===== src/rtl/qed_dup_sequencer_pkg.sv =====
// Shared QED definitions: mode encodings, SPARC opcode fields, state type,
// output payload and the duplicate eligibility/remap helpers.
package qed_dup_sequencer_pkg;

  localparam int unsigned INST_W = 32;
  localparam int unsigned OUT_W  = INST_W + 1;

  localparam logic ORIGINAL_MODE = 1'b0;
  localparam logic CHECK_MODE    = 1'b1;

  localparam logic [1:0] OP_FMT2 = 2'b00;
  localparam logic [1:0] OP_CALL = 2'b01;
  localparam logic [1:0] OP_ALU  = 2'b10;
  localparam logic [1:0] OP_MEM  = 2'b11;

  localparam logic [2:0] OP2_SETHI = 3'b100;

  typedef enum logic [1:0] {
    ST_ORIG  = 2'd0,
    ST_DUP   = 2'd1,
    ST_CHECK = 2'd2
  } state_e;

  typedef struct packed {
    logic              dup_tag;
    logic [INST_W-1:0] inst;
  } qed_out_t;

  // ALU group: op3 0x00-0x0C and 0x10-0x1C, excluding 0x19
  function automatic logic is_alu_dup(input logic [INST_W-1:0] inst);
    logic [5:0] op3;
    op3 = inst[24:19];
    if (inst[31:30] != OP_ALU || op3[5]) return 1'b0;
    if (op3[3:0] > 4'd12) return 1'b0;
    return !(op3[4] && op3[3:0] == 4'd9);
  endfunction

  function automatic logic is_sethi(input logic [INST_W-1:0] inst);
    return (inst[31:30] == OP_FMT2) && (inst[24:22] == OP2_SETHI);
  endfunction

  function automatic logic dup_eligible(input logic [INST_W-1:0] inst);
    return is_alu_dup(inst) || is_sethi(inst);
  endfunction

  // Originals must live in regs 0-15; the upper half belongs to duplicates
  function automatic logic uses_high_reg(input logic [INST_W-1:0] inst);
    if (is_sethi(inst)) return inst[29];
    return inst[29] | inst[18] | (!inst[13] & inst[4]);
  endfunction

  function automatic logic [INST_W-1:0] remap(input logic [INST_W-1:0] inst);
    logic [INST_W-1:0] r;
    r     = inst;
    r[29] = 1'b1;
    if (is_alu_dup(inst)) begin
      r[18] = 1'b1;
      if (!inst[13]) r[4] = 1'b1;
    end
    return r;
  endfunction

endpackage


===== src/rtl/qed_dup_fifo.sv =====
// Duplicate-instruction FIFO: DEPTH entries, wrapping pointers, AW+1 bit count.
module qed_dup_fifo #(
  parameter int unsigned DEPTH = 16,
  parameter int unsigned AW    = $clog2(DEPTH),
  parameter int unsigned W     = 32
) (
  input  logic          clk,
  input  logic          rst,
  input  logic          flush,
  input  logic          push,
  input  logic [W-1:0]  push_data,
  input  logic          pop,
  output logic [W-1:0]  pop_data,
  output logic          full,
  output logic          empty,
  output logic [AW:0]   count
);

  localparam int unsigned CW = AW + 1;

  logic [W-1:0]  mem_q [DEPTH];
  logic [AW-1:0] wr_ptr_q, wr_ptr_d;
  logic [AW-1:0] rd_ptr_q, rd_ptr_d;
  logic [CW-1:0] count_q, count_d;

  always_comb begin
    wr_ptr_d = wr_ptr_q;
    rd_ptr_d = rd_ptr_q;
    count_d  = count_q;
    if (flush) begin
      wr_ptr_d = '0;
      rd_ptr_d = '0;
      count_d  = '0;
    end else begin
      if (push) wr_ptr_d = wr_ptr_q + AW'(1);
      if (pop)  rd_ptr_d = rd_ptr_q + AW'(1);
      if (push && !pop) count_d = count_q + CW'(1);
      if (pop && !push) count_d = count_q - CW'(1);
    end
  end

  always_ff @(posedge clk) begin
    if (rst) begin
      wr_ptr_q <= '0;
      rd_ptr_q <= '0;
      count_q  <= '0;
    end else begin
      wr_ptr_q <= wr_ptr_d;
      rd_ptr_q <= rd_ptr_d;
      count_q  <= count_d;
    end
  end

  always_ff @(posedge clk) begin
    if (push && !flush) mem_q[wr_ptr_q] <= push_data;
  end

  assign pop_data = mem_q[rd_ptr_q];
  assign count    = count_q;
  assign empty    = (count_q == '0);
  assign full     = (count_q == CW'(DEPTH));

  // The sequencer leaves ORIG as soon as the FIFO fills, so a full push is a bug
  a_no_push_full: assert property (@(posedge clk) disable iff (rst) !(push && full && !flush));

endmodule


===== src/rtl/qed_dup_sequencer.sv =====
// QED sequencer: passes originals, queues register-remapped duplicates,
// replays them tagged, then emits one CHECK_MODE cycle.
module qed_dup_sequencer
  import qed_dup_sequencer_pkg::*;
#(
  parameter int unsigned DEPTH = 16,
  parameter int unsigned AW    = $clog2(DEPTH)
) (
  input  logic              clk,
  input  logic              rst,
  input  logic              ena,
  input  logic              exec_dup,
  input  logic              ifu_vld,
  input  logic [INST_W-1:0] ifu_inst,
  output logic              ifu_rdy,
  input  logic              dec_stall,
  output logic [OUT_W-1:0]  qed_ifu_instruction,
  output logic              vld_inst,
  output logic              mode,
  output logic              err_illegal_reg
);

  localparam int unsigned CW = AW + 1;

  state_e            state_q, state_d;
  qed_out_t          out_q, out_d;
  logic              vld_q, vld_d;
  logic              mode_q, mode_d;
  logic              err_q, err_d;

  logic              fifo_push, fifo_pop, fifo_flush;
  logic              fifo_full, fifo_empty;
  logic [INST_W-1:0] fifo_rdata;
  logic [CW-1:0]     fifo_count;
  logic              accept;

  assign ifu_rdy = !dec_stall && (state_q == ST_ORIG || !ena);
  assign accept  = ifu_vld && ifu_rdy;

  always_comb begin
    state_d    = state_q;
    out_d      = out_q;
    vld_d      = vld_q;
    mode_d     = mode_q;
    err_d      = err_q;
    fifo_push  = 1'b0;
    fifo_pop   = 1'b0;
    fifo_flush = 1'b0;

    if (!ena) begin
      state_d    = ST_ORIG;
      fifo_flush = 1'b1;
      if (!dec_stall) begin
        out_d  = '{dup_tag: 1'b0, inst: ifu_inst};
        vld_d  = ifu_vld;
        mode_d = ORIGINAL_MODE;
      end
    end else if (!dec_stall) begin
      unique case (state_q)
        ST_ORIG: begin
          vld_d  = accept;
          mode_d = ORIGINAL_MODE;
          if (accept) begin
            out_d = '{dup_tag: 1'b0, inst: ifu_inst};
            if (dup_eligible(ifu_inst)) begin
              if (uses_high_reg(ifu_inst)) err_d = 1'b1;
              else                         fifo_push = 1'b1;
            end
          end
          if (exec_dup)
            state_d = (fifo_empty && !fifo_push) ? ST_CHECK : ST_DUP;
          else if (fifo_push && fifo_count == CW'(DEPTH - 1))
            state_d = ST_DUP;
        end
        ST_DUP: begin
          mode_d = ORIGINAL_MODE;
          if (fifo_empty) begin
            vld_d   = 1'b0;
            state_d = ST_CHECK;
          end else begin
            fifo_pop = 1'b1;
            out_d    = '{dup_tag: 1'b1, inst: fifo_rdata};
            vld_d    = 1'b1;
            if (fifo_count == CW'(1)) state_d = ST_CHECK;
          end
        end
        ST_CHECK: begin
          mode_d  = CHECK_MODE;
          vld_d   = 1'b0;
          state_d = ST_ORIG;
        end
        default: state_d = ST_ORIG;
      endcase
    end
  end

  always_ff @(posedge clk) begin
    if (rst) begin
      state_q <= ST_ORIG;
      out_q   <= '0;
      vld_q   <= 1'b0;
      mode_q  <= ORIGINAL_MODE;
      err_q   <= 1'b0;
    end else begin
      state_q <= state_d;
      out_q   <= out_d;
      vld_q   <= vld_d;
      mode_q  <= mode_d;
      err_q   <= err_d;
    end
  end

  qed_dup_fifo #(
    .DEPTH (DEPTH),
    .AW    (AW),
    .W     (INST_W)
  ) u_fifo (
    .clk       (clk),
    .rst       (rst),
    .flush     (fifo_flush),
    .push      (fifo_push),
    .push_data (remap(ifu_inst)),
    .pop       (fifo_pop),
    .pop_data  (fifo_rdata),
    .full      (fifo_full),
    .empty     (fifo_empty),
    .count     (fifo_count)
  );

  assign qed_ifu_instruction = out_q;
  assign vld_inst            = vld_q;
  assign mode                = mode_q;
  assign err_illegal_reg     = err_q;

endmodule


===== config.mk =====
export PLATFORM = ihp-sg13g2
export DESIGN_NAME = qed_dup_sequencer
export DESIGN_NICKNAME = d
export VERILOG_FILES = /design/src/rtl/qed_dup_sequencer_pkg.sv /design/src/rtl/qed_dup_fifo.sv /design/src/rtl/qed_dup_sequencer.sv
export SDC_FILE = /design/constraint.sdc
export NUM_CORES = 1
export LEC_CHECK = 0
export ABC_AREA = 1
export BUFFER_PORTS_ARGS = -buffer_cell sg13g2_buf_2
export CAP_MARGIN = 20
export CORE_ASPECT_RATIO = 0.8
export CORE_UTILIZATION = 55
export DETAILED_ROUTE_END_ITERATION = 8
export HOLD_SLACK_MARGIN = 0.02
export PLACE_DENSITY_LB_ADDON = 0.25
export SYNTH_ARGS = -nofsm -noshare
export SYNTH_HDL_FRONTEND = slang
export SYNTH_SLANG_ARGS = --single-unit

===== constraint.sdc =====
create_clock -name clk -period 1.95 [get_ports clk]
set_clock_uncertainty 0.15 [all_clocks]
set_input_delay 0.39 -clock clk [delete_from_list [all_inputs] [get_ports clk]]
set_output_delay 0.39 -clock clk [all_outputs]
set_load 0.02 [all_outputs]

# Word-level counts from Yosys, hierarchy flattened
# Memories as Yosys holds them, arrays and structs flattened. A register that Yosys moved wholly into a read port is not among the register bits.
# Index checks and enable logic that the tools add are counted.
op_classes:
  bitwise_logic: 5
  n_reduce_logical: 30
  n_lt_le_gt_ge: 1
  addsub: 4
  mux: 77
  eq_ne: 14
ops:
  columns: ["op", "count"]
  rows:
  - ["33-bit 2-to-1 mux", 5]
  - ["33-bit one-hot mux with 2 select lines", 1]
  - ["1-bit 2-to-1 mux", 59]
  - ["2-bit 2-to-1 mux", 5]
  - ["5-bit 2-to-1 mux", 2]
  - ["1-bit logical AND", 9]
  - ["3-bit inequality test (second input constant)", 3]
  - ["4-bit by 1-bit adder with 4-bit output (second input constant)", 2]
  - ["4-bit 2-to-1 mux", 2]
  - ["1-bit logical NOT", 7]
  - ["3-bit by 2-bit inequality test with 1-bit output (second input constant)", 2]
  - ["6-bit AND reduction", 1]
  - ["5-bit by 1-bit adder with 5-bit output (second input constant)", 1]
  - ["5-bit by 1-bit equality test with 1-bit output (second input constant)", 1]
  - ["5-bit by 4-bit equality test with 1-bit output (second input constant)", 1]
  - ["5-bit logical NOT", 1]
  - ["5-bit by 1-bit subtractor with 5-bit output (second input constant)", 1]
  - ["4-bit equality test (second input constant)", 1]
  - ["4-bit greater-than comparator (second input constant)", 1]
  - ["2-bit logical NOT", 2]
  - ["4-bit by 1-bit inequality test with 1-bit output (second input constant)", 1]
  - ["2-bit one-hot mux with 2 select lines", 1]
  - ["2-bit AND reduction", 2]
  - ["4-bit AND reduction", 1]
  - ["14 further kinds", 19]
totals:
  mem_count: 1
  wordCells: 141
  register_bits: 51
  output_inout_bits: 37
  in_bits: 38
  mem_bits_rw: 496
memory_table:
  columns: ["name", "depth", "width", "read_ports", "rd_clocked_by_memory_dff", "write_ports", "line", "source"]
  rows:
  - ["u_fifo.mem_q", 16, 31, 1, 1, 1, "qed_dup_fifo.sv:21", "logic [W-1:0] mem_q [DEPTH];"]

# Depth between registers and ports, before layout
# Gate-level depths: netlist of run 1.
depth:
  ltp_word: 43
  ltp_mapped: 15
  mapped_depth_nobuf: 13

# Hierarchy
# Synthesis of run 1 repeated with hierarchy kept, for this count alone.
unflattened:
  hier_cells: 3209
  area_unflattened_um2: 52071.2
modules_own_cells:
  columns: ["mod", "n_inst", "area_each_um2", "seq_area_each_um2", "cells_each"]
  rows:
  - ["qed_dup_fifo", 1, 47928.9, 25915.1, 2943]
  - ["qed_dup_sequencer", 1, 4142.3, 1861.6, 266]

# Worst setup path before layout of run 1
# No wires, ideal clock.
synth_path:
  kind: "input-to-reg"
  start: "in ena"
  end: "mem u_fifo.mem_q[11][4] (netlist bit)"
  required_time_ns: 1.670
  path_slack_ns: 0.173
  arrival_ns: 1.498
  setup_time_ns: 0.130
  n_path_buf: 5
  cell_stages: 14
  path_cell_list: "buf_2 > inv_2 > nor2_1 > nor2_2 > nand2_2 > a21oi_2 > nand3_1 > buf_4 > nor2_1 > buf_4 > nand2_2 > buf_4 > buf_4 > o21ai_1"
synth_between:
  elab_chain_cells: 14
synth_rtl:
  columns: ["item", "line", "source"]
  rows:
  - ["start: declaration", "qed_dup_sequencer.sv:11", "input logic ena,"]
  - ["1-bit logical NOT", null, null]
  - ["1-bit logical OR", "qed_dup_sequencer.sv:37", "assign ifu_rdy = !dec_stall && (state_q == ST_ORIG || !ena);"]
  - ["1-bit logical AND", "qed_dup_sequencer.sv:37", null]
  - ["named net ifu_rdy", "qed_dup_sequencer.sv:15", "output logic ifu_rdy,"]
  - ["1-bit logical AND", "qed_dup_sequencer.sv:38", "assign accept = ifu_vld && ifu_rdy;"]
  - ["1-bit 2-to-1 mux", "qed_dup_sequencer.sv:63", "if (accept) begin"]
  - ["1-bit 2-to-1 mux", "qed_dup_sequencer.sv:59", "unique case (state_q)"]
  - ["1-bit 2-to-1 mux", "qed_dup_sequencer.sv:58", "end else if (!dec_stall) begin"]
  - ["1-bit 2-to-1 mux", "qed_dup_sequencer.sv:50", "if (!ena) begin"]
  - ["1-bit 2-to-1 mux", "qed_dup_sequencer.sv:59", null]
  - ["1-bit 2-to-1 mux", "qed_dup_sequencer.sv:58", null]
  - ["1-bit 2-to-1 mux", "qed_dup_sequencer.sv:50", null]
  - ["1-bit logical AND", "qed_dup_fifo.sv:55", "if (push && !flush) mem_q[wr_ptr_q] <= push_data;"]
  - ["1-bit 2-to-1 mux", "qed_dup_fifo.sv:55", null]
  - ["1-bit 2-to-1 mux (implied by the code)", "qed_dup_fifo.sv:55", null]
  - ["end: declaration", "qed_dup_fifo.sv:21", null]
# The timed path passes the listed nets, and every way through them passes these cells. The select of a mux whose other input is x is not followed.

# Worst setup path after layout of run 1
layout_path:
  start: "reg u_fifo.count_q[2] (netlist: u_fifo.count[2])"
  end: "reg out_q, in the netlist qed_ifu_instruction[9]"
layout_between:
  elab_chain_cells: 3
layout_rtl:
  columns: ["item", "line", "source"]
  rows:
  - ["start: declaration", "qed_dup_fifo.sv:24", "logic [CW-1:0] count_q, count_d;"]
  - ["start signal: assignment", "qed_dup_fifo.sv:50", "count_q <= count_d;"]
  - ["5-bit logical NOT", "qed_dup_fifo.sv:60", "assign empty = (count_q == '0);"]
  - ["3-bit inequality test (no line)", null, null]
  - ["4-bit AND reduction (no line)", null, null]
  - ["end signal: assignment", "qed_dup_sequencer.sv:106", "out_q <= out_d;"]
  - ["end: declaration", "qed_dup_sequencer.sv:26", "qed_out_t out_q, out_d;"]
# Every way passes these cells.
# A chain may end at the register's enable or synchronous reset.

==> results.sh, run 1 <==
export IMPL_outcome="complete, but fails checks"
export IMPL_violations="fanout limit"
export IMPL_n_fill_cell=4428
export IMPL_hold_crit_path_type="primary input to flop"
export IMPL_largest_register_ffs=496
export IMPL_gate_count_after_technology_mapping=3359
export IMPL_reg2reg_setup_slack_ns=0.12
export IMPL_critical_path_max_stage_delay_ns=0.26
export IMPL_max_cap_violations=0
export IMPL_clkTransAtPathRegs_ns=0.02
export IMPL_via_count=24650
export IMPL_layout_worst_path_cycle_share=0.9398
export IMPL_fp_dieH_um=310.7
export IMPL_multi_input_comb_area_um2=19980
export IMPL_worstReg2RegStart="u_fifo.count[2]"
export IMPL_cts_root_buf="buf_16"
export IMPL_finalHoldViolCount=0
export IMPL_synth_yosys_seq_area_share=0.5166
export IMPL_fp_row_count=72
export IMPL_vias_in_the_first_global_route=24390
export IMPL_fmax_mhz=545.7
export IMPL_syn_cell_area_um2=52250
export IMPL_tritonroute_pass_1_iters=5
export IMPL_setup_worst_path_start_class="flop"
export IMPL_peakVddDrop_uv=11610
export IMPL_worst_slew_margin_rel=0.8537
export IMPL_synth_register_bits=551
export IMPL_final_cell_area_um2=64550
export IMPL_cts_tree="done"
export IMPL_drt_iter0_drc=1438
export IMPL_transition_time_at_the_pin_with_the_least_slew_margin_ns=0.3668
export IMPL_place_hpwl_um=88900
export IMPL_boundaryPins=75
export IMPL_critical_path_slowest_cell="nor3_1"
export IMPL_grt_max_degree=17
export IMPL_grt_pass1_wl_um=176600
export IMPL_critPathKind="flop to flop"
export IMPL_grt_util_all_layers=0.1276
export IMPL_place_area_um2=60050
export IMPL_antenna_diode_count=0
export IMPL_power_density_nw_per_um2=415.3
export IMPL_fanout_violations=1
export IMPL_whs_endpoint="u_fifo.mem_q[2][8]"
export IMPL_critical_path_reg2reg_endpoint="qed_ifu_instruction[9]"
export IMPL_globalplace_congestion=0.4651
export IMPL_yosysWarningCount=1
export IMPL_remaining_drcs=0
export IMPL_hold_path_startpoint="ifu_inst[8]"
export IMPL_clkSinkCount=551
export IMPL_drive_gt1_frac=0.2191
export IMPL_cts_hold_fix_buffers=0
export IMPL_floorplan_die_width_um=379.6
export IMPL_remaining_antenna_violation_count_after_routing=0
export IMPL_syn2layout_area_growth_pct=23.54
export IMPL_placed_cells_incl_taps=4264
export IMPL_worst_case_clock_buffer_depth=3
export IMPL_largest_register="u_fifo.mem_q"
export IMPL_clock_insertion_delay_at_the_later_pin_of_the_skew_report_ns=0.33
export IMPL_nets=4396
export IMPL_number_of_buffers_created_by_cts=86
export IMPL_max_slew_violation_count=0
export IMPL_final_seq_area_um2=26990
export IMPL_dominantRegCellSynth="dfrbpq_1"
export IMPL_cts_htree_levels=4
export IMPL_initial_utilization=0.5578
export IMPL_avgViaCountPerCell=5.643
export IMPL_port_buffer_count=74
export IMPL_worstPathRequired_ns=2.01
export IMPL_wl_per_cell_um=26.68
export IMPL_drt_total_wl_um=116600
export IMPL_final_min_clock_period_ns=1.833
export IMPL_final_cells=4368
export IMPL_worst_ep_arrival_time_ns=1.89
export IMPL_min_delay_path_depth=3
export IMPL_tapcell_inserted=0
export IMPL_critical_path_endpoint_type="flop"
export IMPL_floorplan_core_area_um2=93670
export IMPL_layout_common_cells="551 x dfrbpq_1, 551 x tiehi, 512 x nand2_1"
export IMPL_rr_worst_depth=11
export IMPL_number_of_antenna_violations_at_the_first_check_in_global_routing=0
export IMPL_synth_avg_cell_area_um2=15.55
export IMPL_netlist_cell_type_count=28
export IMPL_setup_viol=0
export IMPL_critPathMaxFanout=8
export IMPL_design_die_area_um2=117900
export IMPL_accumulated_negative_setup_slack_ns=0
export IMPL_static_leakage_power_uw=2.273
export IMPL_critical_path_cell_chain="nor3_1 > nand3_1 > buf_2 > buf_1 > nand2b_1 > nand3_1 > buf_2 > buf_1 > a21oi_1 > o21ai_1 > nor2_1"
export IMPL_global_route_overflow_total=0
==> metrics by stage <==
step                      setup slack [ns]  utilization  hold WS (ns)  total power [uW]
after floorplan                     0.1727            -       0.09854             15860
after global placement             -0.2131       0.6408        0.1157             16100
after detailed placement           -0.3616       0.6411        0.1163             16110
after CTS                          0.02067       0.6882       0.05155             26780
after global routing             -0.002073       0.6891       0.05909             27330
final                               0.1173       0.6891        0.1069             26800
==> cell families (layout without fill, tap and decap cells) <==
kind of cell / count (synthesis) / in the layout / synth area share
buf+inv: 583 / 1042 / 0.1008
compound gates: 775 / 775 / 0.1349
other cells: 1 / 551 / 0.0001389
flops: 551 / 551 / 0.5166
simple gates: 1448 / 1448 / 0.2473
xor+xnor: 1 / 1 / 0.0002778
==> per-layer routing <==
metal / vias to the layer above / routed length, um / track usage
Metal4: 17 / 6021 / 0.004825
Metal1: 12660 / - / -
Metal2: 11200 / 60810 / 0.3177
Metal5: - / 57 / 0
Metal3: 774 / 49670 / 0.1986
==> power breakdown <==
part	internal [uW]	total [uW]	switching, uW
sequential	15300	15300	34.6
clock	7220	10800	3570
combinational	183	726	543
total	22700	26800	4140
==> worst max path at each step <==
stage	start	to	slack, ns	cells past startpoint
final	u_fifo.count[2]	qed_ifu_instruction[9]	0.12	11
after global routing	state_q[0]	u_fifo.mem_q[6][18]	-0.002	15
after CTS	state_q[0]	u_fifo.mem_q[13][10]	0.02	15
after detailed placement	ifu_inst[21]	u_fifo.mem_q[13][12]	-0.36	17
after global placement	ifu_inst[21]	u_fifo.mem_q[5][15]	-0.21	16
after floorplan	ena	u_fifo.mem_q[11][4]	0.17	14
==> synthesized netlist by cell type, types with 2 or more instances <==
library cell / number / area (um^2)
a21oi_1: 357 / 3239
a21oi_2: 2 / 29.03
and2_1: 3 / 27.22
buf_1: 116 / 841.9
buf_2: 16 / 145.2
buf_4: 85 / 1234
buf_8: 56 / 1321
dfrbpq_1: 551 / 26990
inv_1: 301 / 1638
inv_2: 5 / 36.29
inv_4: 3 / 32.66
nand2_1: 513 / 3723
nand2_2: 479 / 5215
nand2b_1: 50 / 453.6
nand3_1: 236 / 2141
nor2_1: 116 / 841.9
nor2_2: 16 / 174.2
nor2b_1: 12 / 108.9
nor3_1: 18 / 163.3
nor3_2: 2 / 32.66
o21ai_1: 415 / 3765
==> what timing repair did <==
action | CTS | global route
gates resized for setup | 1 | 5
setup endpoints to repair | 7 | 193
setup buffers | 1 | 5
pin swaps | 0 | 3
cloned | 0 | 0
==> layout make-up <==
| cell class | count | share of cell area |
|---|---|---|
| tie cells | 551 | 0.06196 |
| repair buffers | 634 | 0.1153 |
| inverters | 310 | 0.02673 |
| flip-flops and latches | 551 | 0.4182 |
| clock buffers | 97 | 0.06817 |
| clock inverters | 1 | 0.00008433 |
| multi-input cells | 2224 | 0.3096 |
==> critical path, delay by kind of cell, from the launching register on <==
family	cells	cell delay, ns
simple gates	5	0.59
compound gates	2	0.18
buf+inv	4	0.59
flops	1	0.20
Power figures use the tool's default switching activity.
==> run 2, diff against run 1 <==
Settings changed: SYNTH_HIERARCHICAL from default to 1.
==> run 2 against run 1 <==
Compared with the run above: the run still ends with fanout limit unresolved; die area decreased by 0.31%; power increased by 2.0%; area after synthesis decreased by 0.35%; worst hold slack got worse by 0.014 ns; via count decreased by 1.2%; largest cell class unchanged; highest routed layer unchanged.
==> results.sh, run 2 <==
export IMPL_clkSinkCount=567
export IMPL_remaining_antenna_violation_count_after_routing=0
export IMPL_floorplan_die_width_um=379.0
export IMPL_port_buffer_count=74
export IMPL_number_of_antenna_violations_at_the_first_check_in_global_routing=0
export IMPL_clkTransAtPathRegs_ns=0.02
export IMPL_grt_util_all_layers=0.1188
export IMPL_largest_register_ffs=512
export IMPL_p_int_uw=23280
export IMPL_setup_viol=0
export IMPL_power_density_nw_per_um2=431.8
export IMPL_clock_insertion_delay_at_the_later_pin_of_the_skew_report_ns=0.33
export IMPL_drt_total_wl_um=108700
export IMPL_synth_avg_cell_area_um2=16.23
export IMPL_cts_root_buf="buf_16"
export IMPL_gate_count_after_technology_mapping=3208
export IMPL_placed_cells_incl_taps=4119
export IMPL_worst_case_clock_buffer_depth=3
export IMPL_fp_row_count=72
export IMPL_critPathKind="primary input to flop"
export IMPL_static_leakage_power_uw=2.281
export IMPL_finalHoldViolCount=0
export IMPL_critical_path_reg2reg_endpoint="qed_ifu_instruction[23]"
export IMPL_worst_ep_arrival_time_ns=1.93
export IMPL_cts_tree="done"
export IMPL_cp_top_family="simple AND/OR/NAND/NOR gates"
export IMPL_antenna_diode_count=0
export IMPL_critPathMaxFanout=8
export IMPL_worstPathRequired_ns=2.00
export IMPL_power_sequential_fraction=0.582
export IMPL_critPathBufInv=6
export IMPL_critical_path_slowest_cell="nand2_2"
export IMPL_nets=4252
export IMPL_mostFrequentLayoutCell="o21ai_1"
export IMPL_most_common_cell_type_on_the_critical_path="nor2_2"
export IMPL_place_hpwl_um=82090
export IMPL_syn_cell_area_um2=52060
export IMPL_share_clk_of_total_power=0.394
export IMPL_violations="fanout limit"
export IMPL_final_seq_area_um2=27780
export IMPL_cts_htree_levels=4
export IMPL_reg2reg_setup_slack_ns=0.07
export IMPL_cts_hold_fix_buffers=0
export IMPL_globalplace_congestion=0.4459
export IMPL_wl_per_cell_um=25.74
export IMPL_final_cells=4222
export IMPL_boundaryPins=75
export IMPL_drive_gt1_frac=0.1412
export IMPL_layout_common_cells="726 x o21ai_1, 568 x tiehi, 565 x dfrbpq_1"
export IMPL_total_switching_power_uw=4062
export IMPL_tritonroute_pass_1_iters=5
export IMPL_largest_register="u_fifo/mem_q"
export IMPL_floorplan_core_area_um2=93540
export IMPL_fmax_mhz=531.3
export IMPL_n_fill_cell=4488
export IMPL_peakVddDrop_uv=26250
export IMPL_fp_dieH_um=310.2
export IMPL_pwr_share_comb=0.025
export IMPL_rr_worst_depth=13
export IMPL_timing_hold_ws_ns=0.09295
export IMPL_fanout_violations=1
export IMPL_syn2layout_area_growth_pct=21.60
export IMPL_vias_in_the_first_global_route=23860
export IMPL_multi_input_comb_area_um2=18660
export IMPL_global_route_overflow_total=0
export IMPL_design_die_area_um2=117600
export IMPL_avgViaCountPerCell=5.770
export IMPL_rsz0062_at_grt="yes"
export IMPL_drt_iter0_drc=1484
export IMPL_grt_max_degree=17
export IMPL_transition_time_at_the_pin_with_the_least_slew_margin_ns=0.2505
export IMPL_remaining_drcs=0
export IMPL_critical_path_max_stage_delay_ns=0.16
export IMPL_max_slew_violation_count=0
export IMPL_setup_worst_path_start_class="primary input"
export IMPL_layout_worst_path_cycle_share=0.9652
export IMPL_tapcell_inserted=0
export IMPL_whs_endpoint="vld_inst"
export IMPL_critical_path_cell_chain="buf_2 > nor2_2 > nand3_1 > buf_4 > a21oi_2 > nand3_1 > nor2_2 > buf_2 > nand2_2 > nor2_2 > inv_2 > nor2_2 > nand2_2 > buf_4 > buf_8 > o21ai_1"
export IMPL_min_delay_path_depth=2
export IMPL_max_cap_violations=0
export IMPL_hold_path_startpoint="rst"
export IMPL_grt_pass1_wl_um=166300
export IMPL_critical_path_endpoint_type="flop"
export IMPL_hold_crit_path_type="primary input to flop"
export IMPL_switching_share=0.1486
export IMPL_final_min_clock_period_ns=1.882
export IMPL_via_count=24360
export IMPL_number_of_buffers_created_by_cts=88
export IMPL_yosysWarningCount=4
export IMPL_outcome="complete, but fails checks"
export IMPL_worst_slew_margin_rel=0.9001
export IMPL_initial_utilization=0.5566
## run 2: stage by stage
step	total power, uW	util	setup slack (ns)	setup TNS (ns)	instance area (um^2)
finish	27340	0.6769	0.06790	0	63310
global route	27900	0.6769	-0.03413	-0.2341	63310
CTS	27350	0.6755	0.04842	0	63180
detailed placement	16670	0.6284	-0.3264	-114.58	58780
global placement	16670	0.6283	-0.3115	-100.22	58760
floorplan	16450	-	0.06957	0	56170
## run 2: cell type report
| type | instances | share of cell area |
|---|---|---|
| Sequential cell | 567 | 0.4388 |
| Multi-Input combinational cell | 2120 | 0.2947 |
| Timing Repair Buffer | 626 | 0.1104 |
| Clock buffer | 97 | 0.06950 |
| Tie cell | 568 | 0.06511 |
| Inverter | 243 | 0.02138 |
| Clock inverter | 1 | 0.00008597 |
## run 2: how the worst max path moves through the flow
stage / start / endpoint / slack [ns] / cells past startpoint
3_3_place_gp: ifu_inst[22] / u_fifo/mem_q[4][25] / -0.31 / 14
2_1_floorplan: ifu_inst[22] / u_fifo/mem_q[11][31] / 0.07 / 13
5_1_grt: state_q[0] / u_fifo/mem_q[11][4] / -0.03 / 16
4_1_cts: ifu_inst[22] / u_fifo/mem_q[4][25] / 0.05 / 14
3_5_place_dp: ifu_inst[22] / u_fifo/mem_q[11][28] / -0.33 / 16
6_report: ifu_inst[23] / u_fifo/mem_q[11][2] / 0.07 / 16
## run 2: power by group through the flow
stage	clock (uW)	combinational [uW]	sequential, uW
6_report	10800	674	15900
5_1_grt	11200	759	15900
4_1_cts	10800	652	15900
3_5_place_dp	0	647	16000
3_3_place_gp	0	641	16000
2_1_floorplan	0	390	16100
## run 2: per-layer routing
metal | wire, um | vias up | track usage
Metal3 | 47510 | 734 | 0.1908
Metal5 | 46 | - | 0
Metal4 | 5540 | 4 | 0.003708
Metal1 | - | 12530 | -
Metal2 | 55590 | 11100 | 0.2891
## run 2: repair_timing
| action | CTS | global route |
|---|---|---|
| endpoints found under the setup margin | 0 | 299 |
| gates resized for setup | 0 | 16 |
| setup buffers | 0 | 5 |
## run 2: worst reg2reg max path, stage delays in order, from the launching register on
cell	delay (ns)
dfrbpq_1	0.21
inv_1	0.08
buf_4	0.16
buf_8	0.12
buf_8	0.07
buf_1	0.16
buf_1	0.12
nand2_1	0.05
nand3_1	0.04
nand3_1	0.10
and2_1	0.10
a22oi_1	0.18
a21oi_1	0.13
a21oi_2	0.08
==> run 3, diff against run 2 <==
Settings changed: PLACE_DENSITY from default to 0.8, PLACE_DENSITY_LB_ADDON 0.25 to default.
==> run 3 against run 2 <==
Compared with the run above: the run ends with fanout limit, setup timing unresolved; die area is the same; via count grew 3.2%; non-clock buffer count increased by 21; setup slack got worse by 0.13 ns; clock power about the same; flip-flop and latch count is the same; utilization increased by 1.5 points; clock-buffer cell count did not move; combinational power is 1% higher; sequential share of layout area fell by 0.95 points; critical path type unchanged.
==> results.sh, run 3 (synthesis results as in run 2) <==
export IMPL_fmax_mhz=497.9
export IMPL_placed_cells_incl_taps=4112
export IMPL_worst_case_clock_buffer_depth=3
export IMPL_globalplace_congestion=0.4519
export IMPL_worst_ep_arrival_time_ns=2.02
export IMPL_cts_htree_levels=4
export IMPL_grt_util_all_layers=0.1181
export IMPL_worstPathRequired_ns=1.97
export IMPL_boundaryPins=75
export IMPL_clock_insertion_delay_at_the_later_pin_of_the_skew_report_ns=0.33
export IMPL_global_route_overflow_total=0
export IMPL_max_slew_violation_count=0
export IMPL_fp_dieH_um=310.2
export IMPL_largest_register="u_fifo/mem_q"
export IMPL_tritonroute_pass_1_iters=5
export IMPL_number_of_buffers_created_by_cts=88
export IMPL_timing_hold_ws_ns=0.09331
export IMPL_cts_hold_fix_buffers=0
export IMPL_final_cells=4243
export IMPL_port_buffer_count=74
export IMPL_remaining_drcs=0
export IMPL_floorplan_die_width_um=379.0
export IMPL_initial_utilization=0.5566
export IMPL_mostFrequentLayoutCell="o21ai_1"
export IMPL_cts_root_buf="buf_16"
export IMPL_worst_slew_margin_rel=0.8468
export IMPL_layout_worst_path_cycle_share=1.030
export IMPL_finalCoreUtilization=0.6918
export IMPL_place_hpwl_um=80590
export IMPL_final_min_clock_period_ns=2.008
export IMPL_multi_input_comb_area_um2=18720
export IMPL_grt_pass1_wl_um=167400
export IMPL_syn2layout_area_growth_pct=24.28
export IMPL_critPathMaxFanout=8
export IMPL_antenna_diode_count=0
export IMPL_totalPowerFinal_uw=27380
export IMPL_critPathKind="primary input to flop"
export IMPL_wl_per_cell_um=26.60
export IMPL_design_die_area_um2=117600
export IMPL_largest_register_ffs=512
export IMPL_fp_row_count=72
export IMPL_number_of_antenna_violations_at_the_first_check_in_global_routing=0
export IMPL_drt_iter0_drc=1785
export IMPL_drive_gt1_frac=0.1459
export IMPL_nets=4273
export IMPL_n_fill_cell=4067
export IMPL_peakVddDrop_uv=9255
export IMPL_fanout_violations=1
export IMPL_finalHoldViolCount=0
export IMPL_accumulated_negative_setup_slack_ns=-0.06810
export IMPL_critical_path_endpoint_type="flop"
export IMPL_layout_common_cells="726 x o21ai_1, 568 x tiehi, 566 x dfrbpq_1"
export IMPL_drt_total_wl_um=112900
export IMPL_max_cap_violations=0
export IMPL_setup_worst_path_start_class="primary input"
export IMPL_via_count=25140
export IMPL_transition_time_at_the_pin_with_the_least_slew_margin_ns=0.3842
export IMPL_setup_viol=2
export IMPL_clkTransAtPathRegs_ns=0.03
export IMPL_hold_crit_path_type="primary input to flop"
export IMPL_vias_in_the_first_global_route=24070
export IMPL_static_leakage_power_uw=2.298
export IMPL_outcome="complete, but fails checks"
export IMPL_cts_tree="done"
export IMPL_rsz0062_at_grt="yes"
export IMPL_final_seq_area_um2=27780
export IMPL_clkSinkCount=567
export IMPL_tapcell_inserted=0
export IMPL_avgViaCountPerCell=5.925
export IMPL_remaining_antenna_violation_count_after_routing=0
export IMPL_power_density_nw_per_um2=423.1
export IMPL_floorplan_core_area_um2=93540
export IMPL_violations="fanout limit, setup timing"
export IMPL_timing_final_ws_setup_ns=-0.05844
export IMPL_grt_max_degree=17
[run 3: cell count changes in the layout (fill, tap and decap cells not counted), sizes merged]
cell,before,now
buf,723,744
[run 3: where the power goes]
group | internal [uW] | switching (uW)
Sequential | 15900 | 31.7
Clock | 7220 | 3570
Combinational | 184 | 499
Total | 23300 | 4100
[run 3: per-layer routing]
metal | up-vias | GRT usage | wire length (um)
Metal1 | 12580 | - | -
Metal3 | 1079 | 0.1899 | 48090
Metal4 | 2 | 0.004803 | 7350
Metal2 | 11480 | 0.2862 | 57410
Metal5 | - | 0 | 4
[run 3: path summary, 6_finish.rpt]
path	start	endpoint	slack, ns	cells past startpoint
hold reg to reg	u_fifo/mem_q[3][21]	u_fifo/mem_q[3][21]	0.13	2
hold / removal	rst	vld_inst	0.09	2
setup reg to reg	state_q[0]	u_fifo/mem_q[9][31]	-0.05	16
setup / recovery	ifu_inst[23]	u_fifo/mem_q[9][31]	-0.06	15
[run 3: metrics by stage]
stage,area [um^2],setup slack (ns)
after CTS,63080,0.004430
after detailed placement,58640,-0.3978
after global placement,58630,-0.2960
after floorplan,56170,0.06957
after global routing,64710,-0.1309
final,64710,-0.05844
[run 3: critical path, cell delays in order]
cell	delay [ns]
buf_2	0.08
nor2_2	0.05
nand3_1	0.16
a21oi_2	0.12
nand3_1	0.11
nor2_1	0.08
buf_2	0.11
nand2_2	0.06
buf_2	0.09
nor3_2	0.19
nand2_2	0.15
buf_2	0.11
buf_8	0.09
buf_16	0.08
o21ai_1	0.13
[run 3: what timing repair did]
action	in CTS	in global routing
endpoints found under the setup margin	17	468
pin swaps	2	16
setup buffers	2	34
gates resized for setup	3	140
[run 3: cell type report]
type / count / area share
inverters: 243 / 0.02097
multi-input cells: 2120 / 0.2893
clock inverters: 1 / 0.00008412
tie cells: 568 / 0.06371
flip-flops and latches: 567 / 0.4293
repair buffers: 647 / 0.1286
clock buffers: 97 / 0.06800
